$ cat config.mk
export PLATFORM = ihp-sg13g2
export DESIGN_NAME = regfile_wb_pipe
export DESIGN_NICKNAME = d
export VERILOG_FILES = /design/src/rtl/regfile_wb_pipe.sv
export SDC_FILE = /design/constraint.sdc
export NUM_CORES = 2
export LEC_CHECK = 0
export ABC_AREA = 1
export ABC_CLOCK_PERIOD_IN_PS = 1490
export BUFFER_PORTS_ARGS = -buffer_cell sg13g2_buf_2
export CAP_MARGIN = 20
export CELL_PAD_IN_SITES_DETAIL_PLACEMENT = 1
export CELL_PAD_IN_SITES_GLOBAL_PLACEMENT = 2
export CORE_UTILIZATION = 37
export CTS_CLUSTER_DIAMETER = 50
export DETAILED_ROUTE_END_ITERATION = 10
export GPL_TIMING_DRIVEN = 0
export PLACE_DENSITY = 0.86
export SETUP_SLACK_MARGIN = 0.3
export SYNTH_ARGS = -nofsm -noshare
export SYNTH_HDL_FRONTEND = slang
export SYNTH_SLANG_ARGS = --single-unit
$ cat constraint.sdc
create_clock -name clock -period 1.49 [get_ports clock]
set_clock_uncertainty 0.2 [all_clocks]
set_input_delay 0 -clock clock [delete_from_list [all_inputs] [get_ports clock]]
set_output_delay 0 -clock clock [all_outputs]
set_load 0.02 [all_outputs]
$ cat src/rtl/regfile_wb_pipe.sv
// regfile_wb_pipe
//   Integer register file for the RISC-V core. NREAD registered read ports and
//   one write port. The write address/enable travel down a WB_DELAY-stage line
//   so the write lands in the same cycle its data arrives from writeback.
//   A committing write is forwarded to same-cycle reads, x0 always reads zero,
//   and a per-register pending-write counter drives the hazard busy flags.
//
// Ports
//   clock          rising-edge clock
//   reset          synchronous, active-high; clears registers, delay line, counters
//   i_wr_issue     a write to i_wr_addr is issued this cycle
//   i_wr_addr      destination register of the issued write
//   i_wr_data      data for the write committing this cycle
//   i_rs_addr      read addresses, port k at [k*AW +: AW]
//   o_rd_data      registered read data, port k at [k*XLEN +: XLEN]
//   o_rs_busy      combinational: port k's register has a write in flight
//   o_commit_vld   a write commits this cycle (delay-line tail valid)
//   o_commit_addr  address committing this cycle
module regfile_wb_pipe #(
  parameter int XLEN     = 32,
  parameter int NREGS    = 32,
  parameter int NREAD    = 2,
  parameter int WB_DELAY = 2
) (
  input  logic                               clock,
  input  logic                               reset,
  input  logic                               i_wr_issue,
  input  logic [$clog2(NREGS)-1:0]           i_wr_addr,
  input  logic [XLEN-1:0]                    i_wr_data,
  input  logic [NREAD*$clog2(NREGS)-1:0]     i_rs_addr,
  output logic [NREAD*XLEN-1:0]              o_rd_data,
  output logic [NREAD-1:0]                   o_rs_busy,
  output logic                               o_commit_vld,
  output logic [$clog2(NREGS)-1:0]           o_commit_addr
);

  localparam int AW = $clog2(NREGS);
  localparam int CW = $clog2(WB_DELAY + 1);

  // Write delay line: stage 0 captures the issue, the last stage is the commit.
  logic [WB_DELAY-1:0]         r_dl_vld;
  logic [WB_DELAY-1:0][AW-1:0] r_dl_addr;

  logic [XLEN-1:0]             r_regs [NREGS];
  logic [CW-1:0]               r_cnt  [NREGS];
  logic [NREAD-1:0][XLEN-1:0]  r_rd_data;

  logic                        w_commit_en;
  logic [NREGS-1:0]            w_inc;
  logic [NREGS-1:0]            w_dec;

  assign o_commit_vld  = r_dl_vld[WB_DELAY-1];
  assign o_commit_addr = r_dl_addr[WB_DELAY-1];
  // Commits to x0 are dropped so x0 never holds anything but zero.
  assign w_commit_en   = o_commit_vld && (o_commit_addr != '0);

  always_ff @(posedge clock) begin
    if (reset) begin
      r_dl_vld  <= '0;
      r_dl_addr <= '0;
    end else begin
      r_dl_vld[0]  <= i_wr_issue;
      r_dl_addr[0] <= i_wr_addr;
      for (int s = 1; s < WB_DELAY; s++) begin
        r_dl_vld[s]  <= r_dl_vld[s-1];
        r_dl_addr[s] <= r_dl_addr[s-1];
      end
    end
  end

  always_ff @(posedge clock) begin
    if (reset) begin
      for (int r = 0; r < NREGS; r++) r_regs[r] <= '0;
    end else if (w_commit_en) begin
      r_regs[o_commit_addr] <= i_wr_data;
    end
  end

  // Scoreboard decode; x0 is excluded on both sides.
  always_comb begin
    w_inc = '0;
    w_dec = '0;
    if (i_wr_issue && (i_wr_addr != '0)) w_inc[i_wr_addr] = 1'b1;
    if (w_commit_en)                     w_dec[o_commit_addr] = 1'b1;
  end

  // Issue and commit of the same register in one cycle cancel out.
  always_ff @(posedge clock) begin
    for (int r = 0; r < NREGS; r++) begin
      if (reset || r == 0)          r_cnt[r] <= '0;
      else if (w_inc[r] && !w_dec[r]) r_cnt[r] <= r_cnt[r] + CW'(1);
      else if (w_dec[r] && !w_inc[r]) r_cnt[r] <= r_cnt[r] - CW'(1);
    end
  end

  always_ff @(posedge clock) begin
    for (int k = 0; k < NREAD; k++) begin
      if (reset) begin
        r_rd_data[k] <= '0;
      end else if (i_rs_addr[k*AW +: AW] == '0) begin
        r_rd_data[k] <= '0;
      end else if (o_commit_vld && (o_commit_addr == i_rs_addr[k*AW +: AW])) begin
        // Bypass: the value being written this edge, not the stale array entry.
        r_rd_data[k] <= i_wr_data;
      end else begin
        r_rd_data[k] <= r_regs[i_rs_addr[k*AW +: AW]];
      end
    end
  end

  assign o_rd_data = r_rd_data;

  genvar gi;
  generate
    for (gi = 0; gi < NREAD; gi++) begin : g_busy
      logic [AW-1:0] w_rs_addr;
      assign w_rs_addr     = i_rs_addr[gi*AW +: AW];
      assign o_rs_busy[gi] = (r_cnt[w_rs_addr] != '0);
    end
  endgenerate

endmodule

$ cat ihp-sg13g2_excerpts/config.mk
# Excerpt of ihp-sg13g2/config.mk
# The design's config.mk overrides what is set with ?=.
export DONT_USE_CELLS += \
sg13g2_lgcp_1 \
sg13g2_sighold \
sg13g2_slgcp_1 \
sg13g2_dfrbp_2
export IO_PLACER_V ?= Metal2
export IO_PLACER_H ?= Metal3
export MIN_ROUTING_LAYER    ?= Metal2
export MAX_ROUTING_LAYER    ?= Metal5
$ cat ihp-sg13g2_excerpts/tech.lef
# Excerpt of ihp-sg13g2/lef/sg13g2_tech.lef
LAYER Metal2
  TYPE ROUTING ;
  DIRECTION VERTICAL ;
  PITCH 0.48 ;
  WIDTH 0.20 ;
END Metal2
LAYER Metal3
  TYPE ROUTING ;
  DIRECTION HORIZONTAL ;
  PITCH 0.42 ;
  WIDTH 0.20 ;
END Metal3
LAYER Metal4
  TYPE ROUTING ;
  DIRECTION VERTICAL ;
  PITCH 0.48 ;
  WIDTH 0.20 ;
END Metal4
LAYER Metal5
  TYPE ROUTING ;
  DIRECTION HORIZONTAL ;
  PITCH 0.42 ;
  WIDTH 0.20 ;
END Metal5
# Excerpt of ihp-sg13g2/lef/sg13g2_stdcell.lef
SITE CoreSite
  CLASS CORE ;
  SIZE 0.48 BY 3.78 ;
END CoreSite
$ cat ihp-sg13g2_excerpts/setRC.tcl
# Excerpt of ihp-sg13g2/setRC.tcl
# Resistance in kohm and capacitance in pF, per um of wire. Final timing uses extracted values instead.
set_layer_rc -layer Metal2 -resistance 2.53519E-03 -capacitance 1.69121E-04
set_layer_rc -layer Metal3 -resistance 1.54329E-03 -capacitance 1.82832E-04
set_layer_rc -layer Metal4 -resistance 6.31424E-04 -capacitance 1.66454E-04
set_layer_rc -layer Metal5 -resistance 6.84051E-04 -capacitance 8.57431E-05
set_wire_rc -signal -resistance 2.07259E-03 -capacitance 1.73072E-04
set_wire_rc -clock -resistance 2.48603E-03 -capacitance 1.44812E-04
$ cat ihp-sg13g2_excerpts/cells.lib
/* Excerpt of the cell library that the flow read, with its values unchanged. It holds, for a
   selection of cell families, the type with the most total area after synthesis. Some cells of the
   worst setup path after synthesis are included. Delay tables are given for some arcs of that path.
   Where several tables fit an arc's edges, the slowest sets its delay; tables that set no delay on
   this path are left out. The other tables are samples, cut to their first index points. Other
   cells, attributes and tables are omitted. */
/* ihp-sg13g2/lib/sg13g2_stdcell_typ_1p20V_25C.lib */
library (sg13g2_stdcell_typ_1p20V_25C) {
  delay_model : table_lookup;
  capacitive_load_unit (1,pf);
  leakage_power_unit : "1pW";
  time_unit : "1ns";
  voltage_unit : "1V";
  nom_temperature : 25;
  nom_voltage : 1.2;
  operating_conditions (sg13g2_stdcell_typ_1p20V_25C) {
    process : 1;
    temperature : 25;
    voltage : 1.2;
  }
  lu_table_template (TIMING_DELAY_7x7ds1) {
    variable_1 : input_net_transition;
    variable_2 : total_output_net_capacitance;
  }
  power_lut_template (passive_POWER_7x1ds1) {
    variable_1 : input_transition_time;
  }
  cell (sg13g2_a21oi_1) {
    area : 9.072;
    cell_leakage_power : 114.477;
    pin (Y) {
      direction : "output";
      function : "!((A1*A2)+B1)";
    }
    pin (A1) {
      direction : "input";
      capacitance : 0.00301392;
    }
    pin (A2) {
      direction : "input";
      capacitance : 0.00304949;
    }
    pin (B1) {
      direction : "input";
      capacitance : 0.00287829;
    }
  }
  cell (sg13g2_buf_8) {
    area : 23.5872;
    pin (X) {
      direction : "output";
      function : "A";
      timing () {
        related_pin : "A";
        timing_sense : positive_unate;
        timing_type : combinational;
        cell_fall (TIMING_DELAY_7x7ds1) {
          index_1 ("0.0186, 0.0966, 0.174, 0.3294, 0.6408, 1.263, 2.5074");
          index_2 ("0.001, 0.1872, 0.312, 0.5184, 0.864, 1.44, 2.4");
          values ( \
            "0.0630408, 0.128584, 0.164302, 0.222447, 0.319423, 0.480942, 0.749679", \
            "0.100198, 0.166951, 0.202729, 0.260967, 0.357986, 0.519298, 0.787991", \
            "0.124937, 0.193854, 0.229647, 0.287936, 0.384826, 0.546217, 0.814808", \
            "0.160674, 0.234479, 0.270332, 0.328381, 0.425315, 0.58644, 0.855168", \
            "0.209615, 0.292884, 0.329405, 0.386781, 0.483137, 0.643491, 0.912004", \
            "0.270826, 0.368124, 0.405768, 0.465241, 0.5607, 0.720198, 0.98756", \
            "0.347584, 0.465706, 0.509064, 0.569767, 0.666411, 0.82741, 1.09411" \
          );
        }
      }
    }
    pin (A) {
      direction : "input";
      capacitance : 0.00856578;
    }
  }
  cell (sg13g2_dfrbpq_1) {
    area : 48.9888;
    cell_leakage_power : 510.516;
    pin (Q) {
      direction : "output";
      function : "IQ";
    }
    pin (CLK) {
      direction : "input";
      capacitance : 0.00276968;
      internal_power () {
        rise_power (passive_POWER_7x1ds1) {
          index_1 ("0.0186, 0.0966, 0.174");
          values ( \
            "0.0110468, 0.0106605, 0.0106869" \
          );
        }
      }
    }
    pin (D) {
      direction : "input";
      capacitance : 0.00141962;
    }
    pin (RESET_B) {
      direction : "input";
      capacitance : 0.00508666;
    }
    ff (IQ,IQN) {
      clear : "RESET_B'";
      clocked_on : "CLK";
      next_state : "D";
    }
  }
  cell (sg13g2_nand2_1) {
    area : 7.2576;
    cell_leakage_power : 81.2456;
    pin (Y) {
      direction : "output";
      function : "!(A*B)";
    }
    pin (A) {
      direction : "input";
      capacitance : 0.00288593;
    }
    pin (B) {
      direction : "input";
      capacitance : 0.00297812;
    }
  }
  cell (sg13g2_nand3_1) {
    area : 9.072;
    pin (Y) {
      direction : "output";
      function : "!(A*B*C)";
      timing () {
        related_pin : "A";
        timing_sense : negative_unate;
        timing_type : combinational;
        cell_rise (TIMING_DELAY_7x7ds1) {
          index_1 ("0.0186, 0.0966, 0.174, 0.3294, 0.6408, 1.263, 2.5074");
          index_2 ("0.001, 0.0234, 0.039, 0.0648, 0.108, 0.18, 0.3");
          values ( \
            "0.0256186, 0.0893872, 0.132626, 0.204086, 0.323584, 0.523091, 0.854981", \
            "0.0492942, 0.132368, 0.176997, 0.248766, 0.368561, 0.568178, 0.900278", \
            "0.0610425, 0.166523, 0.216295, 0.290763, 0.410918, 0.610094, 0.942383", \
            "0.0764684, 0.219743, 0.282208, 0.3685, 0.496372, 0.6983, 1.03041", \
            "0.093772, 0.296743, 0.380926, 0.493789, 0.64748, 0.868578, 1.20932", \
            "0.109851, 0.394886, 0.516224, 0.669968, 0.874703, 1.14801, 1.53438", \
            "0.116703, 0.512206, 0.685813, 0.909425, 1.19502, 1.56868, 2.06045" \
          );
        }
      }
    }
    pin (A) {
      direction : "input";
      capacitance : 0.00287977;
    }
    pin (B) {
      direction : "input";
      capacitance : 0.00300949;
    }
    pin (C) {
      direction : "input";
      capacitance : 0.00297917;
    }
  }
  cell (sg13g2_o21ai_1) {
    area : 9.072;
    cell_leakage_power : 126.64;
    pin (Y) {
      direction : "output";
      function : "!((A1+A2)*B1)";
      timing () {
        related_pin : "B1";
        timing_sense : negative_unate;
        timing_type : combinational;
        when : "(!A1 * A2)";
        cell_rise (TIMING_DELAY_7x7ds1) {
          index_1 ("0.0186, 0.0966, 0.174, 0.3294, 0.6408, 1.263, 2.5074");
          index_2 ("0.001, 0.0234, 0.039, 0.0648, 0.108, 0.18, 0.3");
          values ( \
            "0.0262113, 0.103863, 0.156151, 0.242507, 0.386914, 0.627693, 1.0289", \
            "0.049992, 0.147256, 0.200681, 0.287231, 0.43188, 0.672791, 1.0747", \
            "0.0625123, 0.18345, 0.241251, 0.329751, 0.474512, 0.715363, 1.11694", \
            "0.0802571, 0.241576, 0.311932, 0.411152, 0.56194, 0.803997, 1.20556", \
            "0.103777, 0.328262, 0.421662, 0.547293, 0.722422, 0.979961, 1.38616", \
            "0.13537, 0.446501, 0.576663, 0.744918, 0.972709, 1.28196, 1.72688", \
            "0.176977, 0.604649, 0.788552, 1.02673, 1.33513, 1.7471, 2.29607" \
          );
        }
      }
    }
    pin (A1) {
      direction : "input";
      capacitance : 0.00337155;
    }
    pin (A2) {
      direction : "input";
      capacitance : 0.0033406;
    }
    pin (B1) {
      direction : "input";
      capacitance : 0.00320963;
    }
  }
}
# Word level (Yosys, flattened, before mapping)

Memories as Yosys holds them, arrays and structs flattened. A register that Yosys moved wholly into a read port is not among the register bits.
Index checks and enable logic that the tools add are counted.

Flip-flop bits (word level): 12
Bits in writable memories: 1088
Input port bits: 50
Logic and storage cells: 563
Memories: 2

Memories:

| name   | depth | bits a word | read ports | clocked after memory_dff | write ports | RTL line | source |
|---|---|---|---|---|---|---|---|
| r_regs | 32    | 32          | 2          | 2                        | 32          | 44       | `logic [XLEN-1:0] r_regs [NREGS];` |
| r_cnt  | 32    | 2           | 33         | 0                        | 32          | 45       | `logic [CW-1:0] r_cnt [NREGS];` |

$add $sub $neg: 62
Order comparisons: 4
Mux-type cells: 293
Bitwise operators: 62
Reduce and logical (&&, ||, !) cells: 137

Operator list:

| operator              | number |
|---|---|
| $mux W1               | 225 |
| $mux W2               | 62 |
| $mux W32              | 3 |
| $logic_and A1 B1 Y1   | 66 |
| $add A2 B1 Y2 const B | 31 |
| $logic_not A1 Y1      | 62 |
| $or A1 B1 Y1          | 62 |
| $sub A2 B1 Y2 const B | 31 |
| $reduce_or A32 Y1     | 1 |
| $lt A5 B6 Y1 const B  | 2 |
| $demux W1 S5          | 2 |
| $ge A5 B1 Y1 const B  | 2 |
| $logic_not A5 Y1      | 2 |
| $reduce_bool A5 Y1    | 2 |
| $mux W5               | 1 |
| $reduce_bool A2 Y1    | 2 |
| $reduce_or A2 Y1      | 2 |

# Longest topological paths before layout

Depth in word-level cells: 12
Mapped depth: 17
Mapped depth without buffers: 13

# Least setup slack after synthesis

OpenSTA, ideal clock, no wires.

Path type: register to register
Start: reg r_dl_addr (netlist bit o_commit_addr[4])
End: mem r_regs[2][24]
Setup time: 0.128 ns
Arrival time: 1.127 ns
Required time: 1.162 ns
Setup slack: 0.035 ns
Cell stages (with the launch flop): 15
Period minus slack after synthesis: 1.455 ns
Path through: dfrbpq_1 > buf_8 > nor3_2 > buf_4 > nand2_1 > nand3_1 > buf_4 > nor2_2 > and2_1 > buf_2 > nor2_2 > buf_4 > buf_8 > nand2_1 > o21ai_1

RTL lines:

| what                             | RTL line | source |
|---|---|---|
| start: declaration               | 42       | `logic [WB_DELAY-1:0][AW-1:0] r_dl_addr;` |
| start signal: indexed assignment | 66       | `r_dl_addr[s] <= r_dl_addr[s-1];` |
| end: declaration                 | 44       |  |

# Worst setup path after layout

Start: in i_rs_addr[3]
End: reg r_rd_data (netlist bit o_rd_data[15]), read port of r_regs

Cells in the longest elaborated chain, start to end: 2

RTL lines:

| what                       | RTL line | source |
|---|---|---|
| start: declaration         | 30       | `input logic [NREAD*$clog2(NREGS)-1:0] i_rs_addr,` |
| $logic_not A5 Y1           | 100      | `end else if (i_rs_addr[k*AW +: AW] == '0) begin` |
| $reduce_or A2 Y1 (no line) | --       |  |
| end: declaration           | 46       | `logic [NREAD-1:0][XLEN-1:0] r_rd_data;` |

Several ways; a longest one is shown, not always the timed one.
A chain may end at the register's enable or synchronous reset.

# Use of the excerpt's cells after synthesis

Instances and area:

| cell type        | number | area of all instances (µm²) |
|---|---|---|
| dfrbpq_1         | 1130   | 55357.3 |
| nand2_1          | 2092   | 15182.9 |
| o21ai_1          | 1456   | 13208.8 |
| a21oi_1          | 727    | 6595.3 |
| nand3_1          | 419    | 3801.2 |
| buf_8            | 46     | 1085.0 |
| other types (29) | 2524   | 21271.7 |
| all cells        | 8394   | 116502.3 |

# Worst setup path after synthesis, arc by arc

OpenSTA, ideal clock, no wires.

Path type: register to register
Clock arrival at the launching flip-flop: 0.0000 ns

Arcs:

| cell type | timing arc | edges        | input slew (ns) | load (pF) | arc delay (ns) | output arrival (ns) |
|---|---|---|---|---|---|---|
| dfrbpq_1  | CLK -> Q   | rise -> fall | 0.0000          | 0.0107    | 0.1689         | 0.1689 |
| buf_8     | A -> X     | fall -> fall | 0.0422          | 0.0454    | 0.0900         | 0.2589 |
| nor3_2    | A -> Y     | fall -> rise | 0.0331          | 0.0039    | 0.0873         | 0.3462 |
| buf_4     | A -> X     | rise -> rise | 0.0627          | 0.0236    | 0.1130         | 0.4592 |
| nand2_1   | A -> Y     | rise -> fall | 0.0421          | 0.0028    | 0.0452         | 0.5044 |
| nand3_1   | A -> Y     | fall -> rise | 0.0368          | 0.0039    | 0.0399         | 0.5443 |
| buf_4     | A -> X     | rise -> rise | 0.0387          | 0.0202    | 0.0974         | 0.6417 |
| nor2_2    | B -> Y     | rise -> fall | 0.0381          | 0.0108    | 0.0389         | 0.6806 |
| and2_1    | A -> X     | fall -> fall | 0.0314          | 0.0026    | 0.0658         | 0.7464 |
| buf_2     | A -> X     | fall -> fall | 0.0203          | 0.0110    | 0.0753         | 0.8218 |
| nor2_2    | B -> Y     | fall -> rise | 0.0303          | 0.0039    | 0.0431         | 0.8649 |
| buf_4     | A -> X     | rise -> rise | 0.0362          | 0.0320    | 0.1057         | 0.9706 |
| buf_8     | A -> X     | rise -> rise | 0.0491          | 0.0293    | 0.0818         | 1.0524 |
| nand2_1   | A -> Y     | rise -> fall | 0.0294          | 0.0031    | 0.0424         | 1.0948 |
| o21ai_1   | B1 -> Y    | fall -> rise | 0.0336          | 0.0014    | 0.0323         | 1.1271 |

Arrival time: 1.1271 ns
Required time: 1.1617 ns
Setup slack: 0.0346 ns

==> implementation parameters <==
Parameter                              Value

Die
  Number of well taps    0
  Starting density of the core    37.1%
  Area of the die    355000 um^2
  Die Span Y    between 500 and 600 um
  Core Area    314000 um^2
  Overall die width    596 um
  Count of standard-cell rows    148
  Top-level port count    122

Worst hold path
  Worst min-delay path category    in -> reg

Synthesis
  Primary FF master, synth    sg13g2_dfrbpq_1
  Post-synthesis cell type count    35
  Sequential cell area fraction in the yosys report    between 40% and 50%
  Mapped cell area    117000 um^2
  Synth area leaders    sg13g2_dfrbpq_1 48%, sg13g2_nand2_1 13%, sg13g2_o21ai_1 11%
  Synthesized instance count    8394
  Most frequently used cell type in the post-synthesis netlist    sg13g2_nand2_1
  YS warnings    1
  Area leader, netlist    sg13g2_dfrbpq_1
  Area share of the largest cell type after synthesis    47.5%
  Average cell area after synthesis    between 10 and 15 um^2
  Most instantiated cells after synthesis    2092 x sg13g2_nand2_1, 1456 x sg13g2_o21ai_1, 1130 x sg13g2_dfrbpq_1
  Flip-flop and latch count after synthesis    ~1100

Global routing
  Global router's overall resource usage    22.5%
  Largest net degree at the start of global routing    17
  Antenna violations before repair    11
  Remaining global-route overflow    0
  Vias in the first global route    about 70000
  Global-route wire length before repair    816000 um

Clock tree
  Master cell of the clock root buffer    sg13g2_buf_16
  Deepest level of the CTS H-tree    5
  Number of buffers between clock root and the deepest sink    4
  TritonCTS Buffers    271
  Clock transition at the registers of the reported paths    around 0.03 ns
  CTS tree    done
  Insertion delay of the later-clocked pin in the worst-skew pair    0.47 ns
  Clock Sinks    approximately 1100

Place
  Post-placement worst setup slack    -2.30 ns
  HPWL Detailed    520000 um
  Final Wtd Congestion    0.616
  Post-detailed-placement cell area    135000 um^2
  Count of input and output buffers    75

Routing
  Antenna-violating nets left    0
  Pre-antenna DRT Iters    6
  Total DRC errors in the routed layout    0
  Total wire length after detailed routing    650000 um
  Vias after detailed routing    79300
  DR iter-0 viols    11100
  Vias per cell    7.13
  Mean routed wirelength per cell    58.5 um

Critical path
  Buffers & Inverters on Critical Path    5
  Family with the most delay on the worst path    buffers and inverters
  CP Data Arrival Time    2.27 ns
  Critical path startpoint category    input pin
  Most numerous cell on the critical path    sg13g2_buf_1
  Type of destination of the critical path    flop
  Worst-path maximum fanout    8
  Critical path's largest stage delay    approximately 0.45 ns
  Req. time, crit path    1.57 ns
  Category of the critical setup timing path    in -> reg
  Critical Path, Cell by Cell    buf_2, buf_1, buf_2, buf_1, buf_1, nand3_1, nand2_1, nand2_1, a21oi_2
  CP max stage cell    sg13g2_buf_1

Status
  Outcome    complete, but fails checks
  Violations in the final reports    hold timing, fanout limit, setup timing

Job
  Number of maximum-capacitance violations    0

Cells and area
  NumNets Final    11000
  Fraction of layout cells with a size suffix above 1    22.0%
  Post-layout instance area    166000 um^2
  Signed area change from the synthesized netlist to the final layout    42.8%

STA
  Number of max-fanout violations in the final report    3
  Final worst-path cycle share    147%
  Total count of hold-check failures in the final report    86
  Final Critical Period    2.20 ns
  Setup repair after global routing missed its margin    true
  Count of pins over their slew limit    0
  Post-route setup slack    -0.705 ns
  FMAX    456 MHz
  Final Setup Violations    1091
  Worst Max-Slew Pin Slew    0.676 ns
  Max-slew headroom    between 70% and 80%
  Minimum hold slack    -0.254 ns

Power and ir drop
  LEAKAGE    approximately 9500 nW
  Maximum vdd ir drop    45.3 mV
  Power consumption    0.0958 W
  Power density over the cells    between 500 and 600 nW/um^2
[sequential cells by signal, summed over array words and instances (netlist names)]
name	flops
r_dl_vld	2
r_cnt	62
o_rd_data	64
r_regs	992
o_commit_addr	5
r_dl_addr	5
[path summary, 6_finish.rpt]
check / cells past startpoint / slack, ns / start / to
hold / removal: 5 / -0.25 / reset / r_regs[29][31]
setup / recovery: 9 / -0.71 / i_rs_addr[3] / o_rd_data[15]
setup reg to reg: 16 / -0.44 / o_commit_addr[4] / r_regs[24][14]
hold reg to reg: 1 / 0.06 / r_dl_vld[0] / r_dl_vld[1]
[placed cells by master, fill, tap and decap left out, types with 31 or more instances in the layout]
cell / count
sg13g2_nand4_1: 45
sg13g2_a22oi_1: 296
sg13g2_nor3_2: 31
sg13g2_dfrbpq_1: 1124
sg13g2_nand2_1: 1523
sg13g2_a21oi_1: 655
sg13g2_inv_4: 59
sg13g2_buf_4: 227
sg13g2_o21ai_1: 1456
sg13g2_buf_16: 536
sg13g2_nand2_2: 595
sg13g2_nand2b_1: 75
sg13g2_buf_1: 660
sg13g2_nor2_2: 59
sg13g2_nor2_1: 345
sg13g2_dlygate4sd3_1: 83
sg13g2_buf_2: 403
sg13g2_tiehi: 1130
sg13g2_buf_8: 350
sg13g2_inv_2: 72
sg13g2_inv_1: 700
sg13g2_a21oi_2: 78
sg13g2_nand3_1: 419
[logic make-up after synthesis]
kind of cell    Yosys count  share of synthesized area [%]
flops                  1130                           47.5
mux                      14                          0.218
xor+xnor                 41                          0.511
buf+inv                1520                           10.5
compound gates         2495                           19.9
other cells               1                        0.00623
simple gates           3193                           21.3
[worst reg2reg max path: stages (launching register included)]
cell and delay (ns):
sg13g2_dfrbpq_2 0.19, sg13g2_buf_8 0.08, sg13g2_buf_16 0.08, sg13g2_nor3_2 0.11, sg13g2_buf_8 0.11, sg13g2_buf_8 0.07, sg13g2_buf_1 0.08, sg13g2_nor3_2 0.05
sg13g2_buf_8 0.09, sg13g2_buf_2 0.10, sg13g2_a21oi_2 0.14, sg13g2_inv_4 0.08, sg13g2_buf_16 0.10, sg13g2_buf_16 0.09, sg13g2_buf_16 0.08, sg13g2_buf_1 0.08
sg13g2_o21ai_1 0.09
[what timing repair did]
item,4_1_cts,5_1_grt
pin swaps,85,53
gates resized for setup,1104,499
setup endpoints to repair,1132,1135
hold buffers,80,3
setup buffers,165,177
hold endpoints to repair,519,279
[stage by stage]
step                std cells  TNS [ns]  hold WS (ns)  utilization, %
floorplan                9523         0       -0.0922               -
finish                  11100   -242.83        -0.254            53.0
global route            11100   -290.71        -0.372            53.0
detailed placement      10300   -941.91      -0.00687            43.1
CTS                     10900   -165.08        -0.399            51.1
global placement         9598   -291.43       -0.0152            41.6
[cell type report]
class,count,area [um^2]
Antenna cell,7,38.1
Buffer,777,13100
Clock buffer,328,14200
Clock inverter,107,844
Fill cell,21100,147000
Inverter,743,4540
Multi-Input combinational cell,5743,51700
Sequential cell,1130,55400
Tie cell,1130,8200
Timing Repair Buffer,1154,18300
[metal layers]
| metal | GRT usage [%] | part of all wire, % | routed length (um) |
|---|---|---|---|
| Metal3 | 35.7 | 42 | 275000 |
| Metal5 | 2.74 | 4.4 | 28600 |
| Metal2 | 44.4 | 37 | 241000 |
| Metal4 | 8.42 | 16 | 107000 |
[report_power, final]
group | switching [W] | internal (W)
clock network | 0.0136 | 0.0309
registers | 0.000178 | 0.0416
logic | 0.00680 | 0.00264
total | 0.0206 | 0.0752
Power figures use the tool's default switching activity.
